[src/rtl/serial_tx_pkg.sv]
// Shared definitions for the parametrised serial frame transmitter:
// state encoding, counter sizing and frame-length helper.
package serial_tx_pkg;

  localparam logic [2:0] S_IDLE   = 3'd0;
  localparam logic [2:0] S_START  = 3'd1;
  localparam logic [2:0] S_DATA   = 3'd2;
  localparam logic [2:0] S_PARITY = 3'd3;
  localparam logic [2:0] S_STOP   = 3'd4;

  typedef enum logic [2:0] {
    ST_IDLE   = S_IDLE,
    ST_START  = S_START,
    ST_DATA   = S_DATA,
    ST_PARITY = S_PARITY,
    ST_STOP   = S_STOP
  } tx_state_e;

  // Width of a counter that runs 0..n-1, never narrower than one bit.
  function automatic int unsigned cnt_width(input int unsigned n);
    if (n <= 32'd2) begin
      return 32'd1;
    end else begin
      return $clog2(n);
    end
  endfunction

  function automatic int unsigned frame_cycles(input int unsigned data_w,
                                               input int unsigned parity_en,
                                               input int unsigned stop_bits,
                                               input int unsigned clks_per_bit);
    return (32'd1 + data_w + parity_en + stop_bits) * clks_per_bit;
  endfunction

endpackage

[src/rtl/serial_tx_baud.sv]
// Bit-period divider: bit_tick marks the last clock of each line bit.
// The counter is held at zero whenever run is low.
module serial_tx_baud
  import serial_tx_pkg::*;
#(
  parameter int unsigned CLKS_PER_BIT = 1
) (
  input  logic clk,
  input  logic rst,
  input  logic run,
  output logic bit_tick
);

  localparam int unsigned      CNT_W    = cnt_width(CLKS_PER_BIT);
  localparam logic [CNT_W-1:0] CNT_LAST = CNT_W'(CLKS_PER_BIT - 32'd1);
  localparam logic [CNT_W-1:0] CNT_ONE  = CNT_W'(32'd1);

  logic [CNT_W-1:0] cnt_r;

  // Divider counter, wraps on terminal count
  always_ff @(posedge clk) begin
    if (rst || !run) begin
      cnt_r <= '0;
    end else if (cnt_r == CNT_LAST) begin
      cnt_r <= '0;
    end else begin
      cnt_r <= cnt_r + CNT_ONE;
    end
  end

  assign bit_tick = run && (cnt_r == CNT_LAST);

endmodule

[src/rtl/serial_tx_param.sv]
// Parametrised serial frame transmitter: valid/ready input, LSB-first data,
// optional parity, 1 or 2 stop bits, registered line output.
module serial_tx_param
  import serial_tx_pkg::*;
#(
  parameter int unsigned DATA_W       = 8,
  parameter int unsigned CLKS_PER_BIT = 1,
  parameter int unsigned PARITY_EN    = 0,
  parameter int unsigned PARITY_ODD   = 0,
  parameter int unsigned STOP_BITS    = 1,
  parameter logic        START_LEVEL  = 1'b1
) (
  input  logic              clk,
  input  logic              rst,
  input  logic              tx_valid,
  input  logic [DATA_W-1:0] tx_data,
  output logic              tx_ready,
  output logic              txd,
  output logic              busy,
  output logic              done
);

  localparam logic              IDLE_LEVEL = ~START_LEVEL;
  localparam logic              PAR_ODD    = (PARITY_ODD != 32'd0) ? 1'b1 : 1'b0;
  localparam int unsigned       BCNT_W     = cnt_width(DATA_W);
  localparam logic [BCNT_W-1:0] DATA_LAST  = BCNT_W'(DATA_W - 32'd1);
  localparam logic [BCNT_W-1:0] STOP_LAST  = BCNT_W'(STOP_BITS - 32'd1);
  localparam logic [BCNT_W-1:0] BCNT_ONE   = BCNT_W'(32'd1);

  function automatic logic calc_parity(input logic [DATA_W-1:0] d);
    return (^d) ^ PAR_ODD;
  endfunction

  tx_state_e         state_r, state_nxt_s;
  logic [BCNT_W-1:0] bit_cnt_r, bit_cnt_nxt_s;
  logic [DATA_W-1:0] shift_r, shift_nxt_s;
  logic              par_r, par_nxt_s;
  logic              txd_r, txd_nxt_s;
  logic              done_r, done_nxt_s;
  logic              run_s, bit_tick_s, accept_s;

  assign tx_ready = (state_r == ST_IDLE) && !rst;
  assign accept_s = tx_valid && tx_ready;
  assign run_s    = (state_r != ST_IDLE);
  assign busy     = run_s;
  assign txd      = txd_r;
  assign done     = done_r;

  serial_tx_baud #(
    .CLKS_PER_BIT(CLKS_PER_BIT)
  ) u_baud (
    .clk     (clk),
    .rst     (rst),
    .run     (run_s),
    .bit_tick(bit_tick_s)
  );

  // Next-state, counters and latched word
  always_comb begin
    state_nxt_s   = state_r;
    bit_cnt_nxt_s = bit_cnt_r;
    shift_nxt_s   = shift_r;
    par_nxt_s     = par_r;
    done_nxt_s    = 1'b0;
    case (state_r)
      ST_IDLE: begin
        if (accept_s) begin
          state_nxt_s   = ST_START;
          bit_cnt_nxt_s = '0;
          shift_nxt_s   = tx_data;
          par_nxt_s     = calc_parity(tx_data);
        end else begin
          state_nxt_s = ST_IDLE;
        end
      end
      ST_START: begin
        if (bit_tick_s) begin
          state_nxt_s   = ST_DATA;
          bit_cnt_nxt_s = '0;
        end else begin
          state_nxt_s = ST_START;
        end
      end
      ST_DATA: begin
        if (bit_tick_s) begin
          if (bit_cnt_r == DATA_LAST) begin
            bit_cnt_nxt_s = '0;
            if (PARITY_EN != 32'd0) begin
              state_nxt_s = ST_PARITY;
            end else begin
              state_nxt_s = ST_STOP;
            end
          end else begin
            bit_cnt_nxt_s = bit_cnt_r + BCNT_ONE;
            shift_nxt_s   = {1'b0, shift_r[DATA_W-1:1]};
          end
        end else begin
          state_nxt_s = ST_DATA;
        end
      end
      ST_PARITY: begin
        if (bit_tick_s) begin
          state_nxt_s   = ST_STOP;
          bit_cnt_nxt_s = '0;
        end else begin
          state_nxt_s = ST_PARITY;
        end
      end
      ST_STOP: begin
        if (bit_tick_s) begin
          if (bit_cnt_r == STOP_LAST) begin
            state_nxt_s   = ST_IDLE;
            bit_cnt_nxt_s = '0;
            done_nxt_s    = 1'b1;
          end else begin
            bit_cnt_nxt_s = bit_cnt_r + BCNT_ONE;
          end
        end else begin
          state_nxt_s = ST_STOP;
        end
      end
      default: begin
        state_nxt_s   = ST_IDLE;
        bit_cnt_nxt_s = '0;
      end
    endcase
  end

  // Line level is decoded from the next state so txd can be registered
  // without adding a cycle of latency.
  always_comb begin
    txd_nxt_s = IDLE_LEVEL;
    case (state_nxt_s)
      ST_START:  txd_nxt_s = START_LEVEL;
      ST_DATA:   txd_nxt_s = shift_nxt_s[0];
      ST_PARITY: txd_nxt_s = par_nxt_s;
      default:   txd_nxt_s = IDLE_LEVEL;
    endcase
  end

  // State and output registers
  always_ff @(posedge clk) begin
    if (rst) begin
      state_r   <= ST_IDLE;
      bit_cnt_r <= '0;
      shift_r   <= '0;
      par_r     <= 1'b0;
      txd_r     <= IDLE_LEVEL;
      done_r    <= 1'b0;
    end else begin
      state_r   <= state_nxt_s;
      bit_cnt_r <= bit_cnt_nxt_s;
      shift_r   <= shift_nxt_s;
      par_r     <= par_nxt_s;
      txd_r     <= txd_nxt_s;
      done_r    <= done_nxt_s;
    end
  end

endmodule

[config.mk]
export PLATFORM = asap7
export DESIGN_NAME = serial_tx_param
export DESIGN_NICKNAME = d
export VERILOG_FILES = /design/src/rtl/serial_tx_pkg.sv /design/src/rtl/serial_tx_baud.sv /design/src/rtl/serial_tx_param.sv
export SDC_FILE = /design/constraint.sdc
export NUM_CORES = 1
export LEC_CHECK = 0
export ABC_CLOCK_PERIOD_IN_PS = 635
export BUFFER_PORTS_ARGS = -buffer_cell BUFx2_ASAP7_75t_R
export CAP_MARGIN = 10
export CORE_ASPECT_RATIO = 1.4
export CORE_MARGIN = 1
export CORE_UTILIZATION = 25
export CORNER = TC
export CTS_CLUSTER_DIAMETER = 30
export DETAILED_ROUTE_END_ITERATION = 10
export PLACE_DENSITY = 0.49
export SYNTH_ARGS = -nofsm -noshare
export SYNTH_HDL_FRONTEND = slang
export SYNTH_HIERARCHICAL = 1
export SYNTH_MINIMUM_KEEP_SIZE = 0
export SYNTH_SLANG_ARGS = --single-unit
[constraint.sdc]
# times in ps, capacitances in fF
create_clock -name clk -period 635 [get_ports clk]
set_input_delay 63.5 -clock clk [delete_from_list [all_inputs] [get_ports clk]]
set_output_delay 63.5 -clock clk [all_outputs]
set_load 3 [all_outputs]
======== Word level (Yosys, flattened, before mapping) ========
Cells that the tools add are included.
storage, ports and cells
  output and inout bits ................... 4
  bits in registers ....................... 18
cells by class
  bitwise logic cells ..................... 3
  reductions and logical operators ........ 16
  equal/unequal tests ..................... 13
  add/subtract/negate cells ............... 2
  multiplexer cells ....................... 23
operator list
  operator             count
  $mux 3               11
  $mux 8               3
  $pmux 8 s2           1
  $pmux 3 s5           1
  $eq 3x2->1 const B   4
  $pmux 3 s4           1
  $ne 2x2->1 const B   4
  $reduce_and 4->1     2
  $reduce_xor 8->1     1
  $eq 3x1->1 const B   2
  $eq 3x3->1 const B   2
  $logic_not 3->1      2
  $mux 1               4
  $reduce_or 2->1      2
  $add 3x1->3 const B  1
  $logic_and 1x1->1    3
  $not 1->1            3
  $pmux 1 s3           1
  $reduce_bool 3->1    1
  $reduce_or 3->1      1
  $logic_not 1->1      2
  $mux 2               1
  $ne 2x1->1 const B   1
  $reduce_bool 2->1    1
  other kinds (2)      2

======== Logic depth before layout (Yosys ltp) ========
Gate-level depths: netlist of run 1.
  word-level depth ........................ 7
  gate-level depth with buffers ........... 10
  depth with buffers taken out ............ 8

======== By module ========
Netlist of run 1, hierarchy kept.
modules (own cells, without submodules)
  module           area each (um^2)  instances  sequential area each (um^2)  cells an instance
  serial_tx_param  16.082            1          4.957                        126
  serial_tx_baud   0.481             1          0.292                        3

======== Worst setup path after synthesis of run 1 ========
OpenSTA, ideal clock, no wires.
  path type ............................... register to register
  start ................................... register state_r[0]
  end ..................................... register txd_r, in the netlist txd
  setup slack ............................. 333.2 ps
  cell stages (with the launch flop) ...... 10
  period minus slack after synthesis ...... 301.8 ps
  data arrival time ....................... 280.3 ps
  library setup time ...................... 21.4 ps
  cell sequence ........................... DFFHQNx1 BUFx4f AND2x4 NAND2x1 AND2x4 BUFx4f INVx1 OR5x2 AO32x1 AOI221x1
between the ends
  elaborated cells between the ends (all ways) .. 26
RTL lines
  what                                      line                    text
  start: declaration                        serial_tx_param.sv:34   tx_state_e state_r, state_nxt_s;
  start signal: assignment                  serial_tx_param.sv:151  state_r <= state_nxt_s;
  $reduce_bool 3->1 *                       serial_tx_param.sv:44   assign run_s = (state_r != ST_IDLE);
  named net busy                            serial_tx_param.sv:19   output logic busy,
  $logic_and 1x1->1 *                       serial_tx_baud.sv:31    assign bit_tick = run && (cnt_r == CNT_LAST);
  named net bit_tick_s                      serial_tx_param.sv:40   logic run_s, bit_tick_s, accept_s;
  $mux 3, or another cell as far along      serial_tx_param.sv:110  if (bit_tick_s) begin
  $pmux 3 s5                                serial_tx_param.sv:65   case (state_r)
  $eq 3x2->1 or $eq 3x1->1 (tied branches)  serial_tx_param.sv:133  case (state_nxt_s)
  $pmux 1 s3 *                              serial_tx_param.sv:133
  end signal: assignment                    serial_tx_param.sv:155  txd_r <= txd_nxt_s;
  end: declaration                          serial_tx_param.sv:38   logic txd_r, txd_nxt_s;
The timed path passes the listed nets; every way through them passes the cells marked *. The select of a mux whose other input is x is not followed.
A chain may end at the register's enable or synchronous reset.

======== Worst setup path in the final report of run 1 ========
  start ................................... register state_r[0]
  end ..................................... register txd_r, in the netlist txd
between the ends
  elaborated cells between the ends (all ways) .. 26
RTL lines
  what                                      line
  $reduce_bool 3->1 *                       serial_tx_param.sv:44
  $logic_and 1x1->1 *                       serial_tx_baud.sv:31
  named net bit_tick_s                      serial_tx_param.sv:40
  $mux 3, or another cell as far along      serial_tx_param.sv:110
  $pmux 3 s5                                serial_tx_param.sv:65
  $eq 3x2->1 or $eq 3x1->1 (tied branches)  serial_tx_param.sv:133
  $pmux 1 s3 *                              serial_tx_param.sv:133
Marks and branches as above.

==> metrics.log, run 1 <==
[metrics] yosys synthesis warning count: 33
[metrics] Vias per Instance: 5.236
[metrics] aggregate negative setup slack: 0 ps
[metrics] nets in the synthesized netlist: 140
[metrics] largest incremental delay on the critical path: 83 ps
[metrics] top achievable clock speed: 3323 MHz
[metrics] Clock H-tree levels: 1
[metrics] Final Net Count: 151
[metrics] detailed-router iteration count before antenna repair: 2
[metrics] Worst Setup Path Type: reg2reg
[metrics] hold buffer count at cts: 0
[metrics] vias in the first global route: 1075
[metrics] CTS tree: built
[metrics] # rows: 35
[metrics] class of the tightest hold or removal check: in2reg
[metrics] end-of-flow core utilization: 0.2939
[metrics] TritonCTS buffer count: 3
[metrics] post-layout min period: 300.9 ps
[metrics] MaxCap Viol Count: 0
[metrics] DRC Markers: 0
[metrics] area taken by flip-flops and latches: 5.249 um^2
[metrics] Peak VDD IR: 0.6563 mV
[metrics] clock edge transition at the registers on the reported setup and hold paths: 31 ps
[metrics] pwr/cell area: 4270 nW/um^2
[metrics] setup violation total in the final timing report: 0
[metrics] global-route wire length before repair: 477 um
[metrics] Vert. Die Dim: 11.63 um
[metrics] relative slew slack: 0.7039
[metrics] routed wire length: 282 um
[metrics] final number of max-transition violations: 0
[metrics] Detailed Route Iter0 Violations: 21
[metrics] most used cell along the critical path: AND2x4_ASAP7_75t_R
[metrics] required time at the endpoint of the critical path: 669 ps
[metrics] gate count of the mapped netlist: 129
[metrics] Max Fanout on Critical Path: 9
[metrics] actual transition at the worst max-transition pin: 94.75 ps
[metrics] arrival time of the worst setup path: 335 ps
[metrics] placeable core region: 64.30 um^2
[metrics] final-report hold violation count: 0
[metrics] Setup crit start kind: flop
[metrics] Critical Path End Type: flop
[metrics] fraction of final layout cells sized beyond drive strength 1: 0.3696
[metrics] total power after layout: 0.08069 mW
[metrics] most common library cell in the layout ignoring fill and taps: DFFHQNx1_ASAP7_75t_R
[metrics] portion of the post-synthesis area used by sequential elements: 0.3169
[metrics] clock sinks: 18
[metrics] top library cells by usage in the layout, fill and taps aside: DFFHQNx1_ASAP7_75t_R, BUFx2_ASAP7_75t_R, INVx1_ASAP7_75t_R
[metrics] die width: 8.879 um
[metrics] # Post-CTS Setup Buffers: 0
[metrics] worst hold path cell count: 2
[metrics] final worst path period share: 0.4739
[metrics] routability cong.: 0.5087
[metrics] clock tree skew after final layout: 3.675 ps
[metrics] largest net degree at the start of global routing: 15
[metrics] family with the most delay on the worst path: simple AND/OR/NAND/NOR gates
[metrics] area growth from synthesis to final layout: 14.08%
[metrics] flops & latches, synth: 18
[metrics] Pleak: 15.15 nW
[metrics] summed instance area of the synthesized netlist: 16.56 um^2
[metrics] status: complete, no violations
[metrics] Register-to-Register Path Depth: 7
[metrics] count of input and output buffers: 14
[metrics] DR WL/cell: 1.356 um
[metrics] Worst-Skew Late Latency: 45 ps
[metrics] Clk Tree Root Cell: BUFx2_ASAP7_75t_R
[metrics] io pins: 15
[metrics] Starting Density: 0.2576
[metrics] gr ovfl total: 0
[metrics] DR vias: 1089
[metrics] post-detailed-placement half-perimeter wirelength: 228.3 um
[metrics] post_cts resized: 0
[metrics] setup repair after global routing missed its margin: no
[metrics] count of cell types in the netlist: 34
[metrics] Crit. path cell count: 7
[metrics] CTS Buffer Depth: 2
[metrics] WP buf/inv: 1
[metrics] slowest stage cell, crit path: DFFHQNx1_ASAP7_75t_R
[metrics] number of antenna diodes: 0
[metrics] Avg Inst Size Synth: 0.1284 um^2
[metrics] Die Footprint: 103.3 um^2
[metrics] count of nets left with antenna violations after detail routing: 0
[metrics] cells traversed along the worst timing path: AND2x4, NAND2x1, AND2x4, INVx1, OR5x2, AO32x1, AOI221x1
[metrics] GRT Resource Usage Total: 0.03656
[metrics] filler cell count in the final layout: 312
[metrics] area occupied by multi-input gates: 9.550 um^2
==> power breakdown <==
part / switching, mW / total [mW] / internal (mW) / leakage (nW)
Combinational: 0.0136 / 0.0266 / 0.0130 / 10.9
Sequential: 0.00221 / 0.0388 / 0.0366 / 3.99
Clock: 0.0104 / 0.0153 / 0.00495 / 0.205
==> cells by family after synthesis <==
family                    share of synthesized area
and+or+nand+nor                              0.3046
AOI/OAI and AO/OA                            0.2042
buffers and inverters                        0.1039
DFF                                          0.3169
xor gates and xnor gates                    0.06778
other                                      0.002641
==> routing by layer <==
| layer | wire length [um] | track usage |
|---|---|---|
| M7 | 0 | 0 |
| M6 | 0 | 0 |
| M5 | 8 | 0.01347 |
| M4 | 16 | 0.01211 |
| M3 | 156 | 0.08213 |
| M2 | 101 | 0.06859 |
==> per-stage QoR <==
step / hold WS (ps) / instance area, um^2 / std cells / setup WS, ps
6_report: 43.94 / 18.90 / 208 / 334.1
5_1_grt: 42.65 / 18.90 / 208 / 324.3
4_1_cts: 42.14 / 18.90 / 208 / 334.4
3_5_place_dp: 69.25 / 18.68 / 205 / 335.7
3_3_place_gp: 70.75 / 18.68 / 205 / 339.5
2_1_floorplan: 67.79 / 16.56 / 129 / 333.2
==> registers in the layout, indices dropped and copies added, names as in the netlist <==
register	count
state_r	3
done	1
par_r	1
bit_cnt_r	3
shift_r	8
u_baud/cnt_r	1
txd	1
==> cell usage after synthesis, drive strengths merged <==
| library cell | count | share of area |
|---|---|---|
| AND2 | 4 | 0.028 |
| AND3 | 9 | 0.050 |
| TIELO | 1 | 0.0026 |
| AOI21 | 2 | 0.014 |
| XNOR2 | 7 | 0.068 |
| OA21 | 10 | 0.062 |
| AOI211 | 1 | 0.011 |
| NOR2 | 12 | 0.063 |
| INV | 16 | 0.047 |
| OR2 | 2 | 0.011 |
| AND5 | 1 | 0.018 |
| NAND3 | 1 | 0.0097 |
| NAND2 | 9 | 0.048 |
| AND4 | 4 | 0.026 |
| AO22 | 7 | 0.055 |
| DFFHQN | 18 | 0.32 |
| OA211 | 1 | 0.0070 |
| OA31 | 1 | 0.013 |
| OR3 | 7 | 0.038 |
| AOI221 | 1 | 0.012 |
| AO21 | 3 | 0.016 |
| OR5 | 1 | 0.0079 |
| OAI21 | 1 | 0.0070 |
| AO32 | 1 | 0.0070 |
| BUF | 8 | 0.057 |
| OR4 | 1 | 0.0062 |
==> cell type report <==
| type | count | share of cell area |
|---|---|---|
| Sequential cell | 18 | 0.2778 |
| Inverter | 16 | 0.04090 |
| Timing Repair Buffer | 14 | 0.05401 |
| Tie cell | 1 | 0.002315 |
| Tap cell | 70 | 0.1080 |
| Multi-Input combinational cell | 86 | 0.5054 |
| Clock buffer | 3 | 0.01157 |
==> final timing paths <==
| path | end | start | slack (ps) |
|---|---|---|---|
| worst max-delay path | txd | state_r[0] | 334 |
| worst min-delay path | bit_cnt_r[2] | rst | 44 |
| worst max register to register | txd | state_r[0] | 334 |
| worst min register to register | shift_r[7] | shift_r[7] | 70 |
==> worst register-to-register path, delay by kind of cell, from the launching register on <==
| kind | cells | stage delay, ps |
|---|---|---|
| DFF | 1 | 83 |
| AOI/OAI and AO/OA | 2 | 48 |
| buffers and inverters | 1 | 16 |
| and+or+nand+nor | 4 | 143 |
Power figures use the tool's default switching activity.
==> run 2: changes to the inputs <==
- ABC_CLOCK_PERIOD_IN_PS: 635 -> 249
- PLACE_DENSITY: 0.49 -> 0.5
- clock period: 635 -> 249 ps (I/O delays scaled with it)
==> run 2 against run 1 <==
Compared with the run above: cell count grew 7.7%; clock skew rose by 1.0 ps; the flow now finishes with violations (setup timing); largest cell class unchanged; flip-flop and latch count is the same.
==> metrics.log, run 2 (synthesized netlist as in run 1, its figures left out) <==
[metrics] gr ovfl total: 0
[metrics] DRC Markers: 0
[metrics] Peak VDD IR: 1.832 mV
[metrics] clock sinks: 18
[metrics] area growth from synthesis to final layout: 23.59%
[metrics] Pleak: 18.16 nW
[metrics] die width: 8.879 um
[metrics] filler cell count in the final layout: 311
[metrics] pwr/cell area: 11020 nW/um^2
[metrics] Worst Setup Path Type: reg2reg
[metrics] aggregate negative setup slack: -0.9271 ps
[metrics] count of nets left with antenna violations after detail routing: 0
[metrics] # rows: 35
[metrics] placeable core region: 64.30 um^2
[metrics] DR vias: 1169
[metrics] detailed-router iteration count before antenna repair: 2
[metrics] class of the tightest hold or removal check: in2reg
[metrics] CTS tree: built
[metrics] Vert. Die Dim: 11.63 um
[metrics] status: finished, violations left
[metrics] placed cell count: 219
[metrics] Worst-Skew Late Latency: 47 ps
[metrics] M4 WL post-DR: 19 um
[metrics] registers with the highest flip-flop counts: shift_r: 8 flops, bit_cnt_r: 3 flops, state_r: 3 flops
[metrics] register with the highest flop count: shift_r
[metrics] fraction of final layout cells sized beyond drive strength 1: 0.4481
[metrics] routed wire length: 298 um
[metrics] Clock H-tree levels: 1
[metrics] top achievable clock speed: 4001 MHz
[metrics] CTS Buffer Depth: 2
[metrics] actual transition at the worst max-transition pin: 57.28 ps
[metrics] TritonCTS buffer count: 3
[metrics] setup repair after global routing missed its margin: yes
[metrics] clock edge transition at the registers on the reported setup and hold paths: 35 ps
[metrics] Setup crit start kind: flop
[metrics] number of antenna diodes: 0
[metrics] Max Fanout on Critical Path: 8
[metrics] top library cells by usage in the layout, fill and taps aside: DFFHQNx1_ASAP7_75t_R, BUFx2_ASAP7_75t_R, BUFx3_ASAP7_75t_R
[metrics] post-detailed-placement half-perimeter wirelength: 241.5 um
[metrics] global-route wire length before repair: 498 um
[metrics] Vias per Instance: 5.219
[metrics] post-route non-filler standard cell count: 224
[metrics] relative slew slack: 0.8210
[metrics] vias in the first global route: 1152
[metrics] Starting Density: 0.2576
[metrics] setup violation total in the final timing report: 1
[metrics] Finished Cell Area: 20.47 um^2
[metrics] io pins: 15
[metrics] wl on M2: 104 um
[metrics] arrival time of the worst setup path: 282 ps
[metrics] largest net degree at the start of global routing: 15
[metrics] count of input and output buffers: 14
[metrics] final worst hold slack: 9.867 ps
[metrics] GRT Resource Usage Total: 0.03706
[metrics] Critical Path End Type: flop
[metrics] MaxCap Viol Count: 0
[metrics] post_cts resized: 0
[metrics] violated checks: setup timing
[metrics] fin worst setup slack: -0.9271 ps
[metrics] Placed Instance Area: 20.05 um^2
[metrics] detailed-routed wire length on M3: 166 um
[metrics] Clk Tree Root Cell: BUFx2_ASAP7_75t_R
[metrics] flip-flop count of the largest register after layout: 8
[metrics] routability cong.: 0.5549
[metrics] final worst path period share: 1.004
[metrics] clock tree skew after final layout: 4.717 ps
[metrics] Die Footprint: 103.3 um^2
[metrics] final-report hold violation count: 0
[metrics] required time at the endpoint of the critical path: 281 ps
[metrics] most common library cell in the layout ignoring fill and taps: DFFHQNx1_ASAP7_75t_R
[metrics] Final Net Count: 166
[metrics] DR WL/cell: 1.330 um
[metrics] final number of max-transition violations: 0
[metrics] Detailed Route Iter0 Violations: 30
[metrics] post-layout min period: 249.9 ps
## run 2: cell types whose count changed in the layout (fill, tap and decap cells not counted), sizes merged
cell,previous run,this run
BUF,17,33
## run 2: timing repair
action / in CTS / in global routing
setup buffers: 1 / 0
hold buffers: 0 / 0
pin swaps: 2 / 2
setup endpoints to repair: 1 / 10
## run 2: path summary, 6_finish.rpt
path,end,depth (start not counted),slack [ps],start
min reg2reg,shift_r[7],2,69,shift_r[7]
max reg2reg,txd,8,-0.9,state_r[1]
max,txd,8,-0.9,state_r[1]
min,shift_r[4],3,10,rst
## run 2: critical path, cell delays in order (launching register included)
cell and delay (ps):
DFFHQNx1_ASAP7_75t_R 62, AND2x4_ASAP7_75t_R 27, NAND2x2_ASAP7_75t_R 12, AND2x4_ASAP7_75t_R 28
INVx3_ASAP7_75t_R 10, OR3x1_ASAP7_75t_R 26, AO21x1_ASAP7_75t_R 23, AO32x1_ASAP7_75t_R 31
AOI221x1_ASAP7_75t_R 14
## run 2: power breakdown
part	switching (mW)	total, mW	internal, mW
logic	0.0401	0.0810	0.0409
clock network	0.0286	0.0484	0.0198
registers	0.00297	0.0962	0.0932
## run 2: layout make-up
cell class / count / area [um^2] / area share
clock buffer: 4 / 0.3353 / 0.01638
sequential: 18 / 5.249 / 0.2564
tie: 1 / 0.04374 / 0.002137
timing repair buffer: 29 / 2.333 / 0.1140
inverter: 16 / 0.8019 / 0.03917
tap: 70 / 2.041 / 0.09972
multi-input combinational: 86 / 9.667 / 0.4722
## run 2: metrics by stage
stage	setup slack, ps	util	power [mW]
finish	-0.9271	0.3184	0.2256
global route	-8.060	0.3184	0.2329
CTS	0.3011	0.3184	0.2269
detailed placement	1.457	0.3118	0.1806
global placement	4.454	0.3118	0.1800
floorplan	-29.12	-	0.1691
## run 2: metal layers
| metal | global-route usage | vias to the layer above | part of all wire |
|---|---|---|---|
| M1 | - | 485 | - |
| M7 | 0 | - | 0 |
| M6 | 0 | 0 | 0 |
| M3 | 0.08394 | 44 | 0.56 |
| M5 | 0.009796 | 0 | 0.023 |
| M2 | 0.07081 | 631 | 0.35 |
| M4 | 0.01372 | 9 | 0.064 |
==> run 3: changes to the inputs <==
- CORE_UTILIZATION: 25 -> 50
- PLACE_DENSITY: 0.5 -> 0.8
==> run 3 against run 2 <==
Compared with the run above: the flow still finishes with violations (setup timing); routed wire length shrank 6.0%; worst hold slack lost 4.4 ps; via count shrank 1.7%; fmax shrank 0.16%.
==> metrics.log, run 3 (synthesized netlist as in run 1, its figures left out) <==
[metrics] post-layout min period: 250.3 ps
[metrics] DRC Markers: 0
[metrics] flip-flop count of the largest register after layout: 8
[metrics] Worst Setup Path Type: reg2reg
[metrics] hold buffer count at cts: 0
[metrics] Vias per Instance: 5.688
[metrics] relative slew slack: 0.8301
[metrics] Final Net Count: 166
[metrics] setup repair after global routing missed its margin: yes
[metrics] largest net degree at the start of global routing: 13
[metrics] status: finished, violations left
[metrics] clock edge transition at the registers on the reported setup and hold paths: 33 ps
[metrics] MaxCap Viol Count: 0
[metrics] end-of-flow core utilization: 0.6400
[metrics] required time at the endpoint of the critical path: 282 ps
[metrics] top library cells by usage in the layout, fill and taps aside: DFFHQNx1_ASAP7_75t_R, BUFx2_ASAP7_75t_R, BUFx3_ASAP7_75t_R
[metrics] die width: 6.864 um
[metrics] registers with the highest flip-flop counts: shift_r: 8 flops, bit_cnt_r: 3 flops, state_r: 3 flops
[metrics] DR WL/cell: 1.386 um
[metrics] slowest stage cell, crit path: DFFHQNx1_ASAP7_75t_R
[metrics] detailed-router iteration count before antenna repair: 4
[metrics] Max Fanout on Critical Path: 7
[metrics] post-detailed-placement half-perimeter wirelength: 230 um
[metrics] fraction of final layout cells sized beyond drive strength 1: 0.4481
[metrics] cells traversed along the worst timing path: AND2x4, NAND2x2, AND2x4, INVx3, OR3x1, AO21x1, AO32x1, AOI221x1
[metrics] # rows: 24
[metrics] Starting Density: 0.5318
[metrics] clock sinks: 18
[metrics] final worst path period share: 1.005
[metrics] vias in the first global route: 1154
[metrics] DR vias: 1149
[metrics] Clock H-tree levels: 1
[metrics] Die Footprint: 60.47 um^2
[metrics] CTS Buffer Depth: 2
[metrics] Vert. Die Dim: 8.810 um
[metrics] violated checks: setup timing
[metrics] count of nets left with antenna violations after detail routing: 0
[metrics] Critical Path End Type: flop
[metrics] placed cell count: 196
[metrics] setup violation total in the final timing report: 1
[metrics] Peak VDD IR: 3.532 mV
[metrics] final number of max-transition violations: 0
[metrics] number of antenna diodes: 0
[metrics] Setup crit start kind: flop
[metrics] placeable core region: 31.14 um^2
[metrics] post-route non-filler standard cell count: 202
[metrics] final worst hold slack: 5.511 ps
[metrics] most common library cell in the layout ignoring fill and taps: DFFHQNx1_ASAP7_75t_R
[metrics] actual transition at the worst max-transition pin: 54.36 ps
[metrics] pwr/cell area: 11400 nW/um^2
[metrics] class of the tightest hold or removal check: in2reg
[metrics] aggregate negative setup slack: -1.322 ps
[metrics] final-report hold violation count: 0
[metrics] arrival time of the worst setup path: 283 ps
[metrics] count of input and output buffers: 14
[metrics] WP buf/inv: 1
[metrics] CTS tree: built
[metrics] io pins: 15
[metrics] gr ovfl total: 0
[metrics] family with the most delay on the worst path: simple AND/OR/NAND/NOR gates
[metrics] top achievable clock speed: 3995 MHz
[metrics] Detailed Route Iter0 Violations: 21
[metrics] Clk Tree Root Cell: BUFx2_ASAP7_75t_R
[metrics] Pleak: 18.27 nW
[metrics] clock tree skew after final layout: 3.280 ps
[metrics] GRT Resource Usage Total: 0.05992
[metrics] area growth from synthesis to final layout: 20.33%
[metrics] fin worst setup slack: -1.322 ps
[metrics] Finished Cell Area: 19.93 um^2
[metrics] total power after layout: 0.2273 mW
[metrics] routed wire length: 280 um
[metrics] TritonCTS buffer count: 3
[metrics] Placed Instance Area: 19.32 um^2
[metrics] global-route wire length before repair: 472 um
[metrics] worst slack at placement: -1.992 ps
[metrics] register with the highest flop count: shift_r
[metrics] most used cell along the critical path: AND2x4_ASAP7_75t_R
[metrics] largest incremental delay on the critical path: 61 ps
[metrics] routability cong.: 0.4922
[metrics] Worst-Skew Late Latency: 46 ps
## run 3: changes by cell type in the layout (fill, tap and decap cells not counted)
cell and change:
INVx2_ASAP7_75t_R -1, INVx3_ASAP7_75t_R +1, OR2x2_ASAP7_75t_R -1, OR2x6_ASAP7_75t_R +1
## run 3: what timing repair did
action / CTS / global route
pin swaps: 2 / 2
setup buffers: 2 / 0
endpoints found under the setup margin: 2 / 11
resized for setup: 0 / 2
## run 3: cell type report
type	count	area [um^2]
fill	186	11.21
multi-input combinational	86	9.754
sequential	18	5.249
timing repair buffer	29	2.333
tap	48	1.400
inverter	16	0.8165
clock buffer	4	0.3353
tie	1	0.04374
## run 3: routing by layer
metal  up-vias  GRT usage  wire [um]
M1         485          -          -
M2         619     0.1004         93
M3          32     0.1450        164
M4          11    0.01743         13
M5           2    0.02348          9
M6           0          0          0
M7           -          0          0
## run 3: where the power goes
| group | total, mW | switching [mW] | internal, mW |
|---|---|---|---|
| clock | 0.0480 | 0.0282 | 0.0198 |
| sequential | 0.0962 | 0.00299 | 0.0932 |
| combinational | 0.0831 | 0.0405 | 0.0426 |
## run 3: worst min-delay path, delay by kind of cell
kind	cells	cell delay (ps)
and+or+nand+nor	1	17
buffers and inverters	2	27
## run 3: path summary, 6_finish.rpt
| path | startpoint | end | slack (ps) | depth (start not counted) |
|---|---|---|---|---|
| hold / removal | rst | bit_cnt_r[0] | 6 | 3 |
| setup reg to reg | state_r[1] | txd | -1 | 8 |
| setup / recovery | state_r[1] | txd | -1 | 8 |
| hold reg to reg | shift_r[7] | shift_r[7] | 70 | 2 |
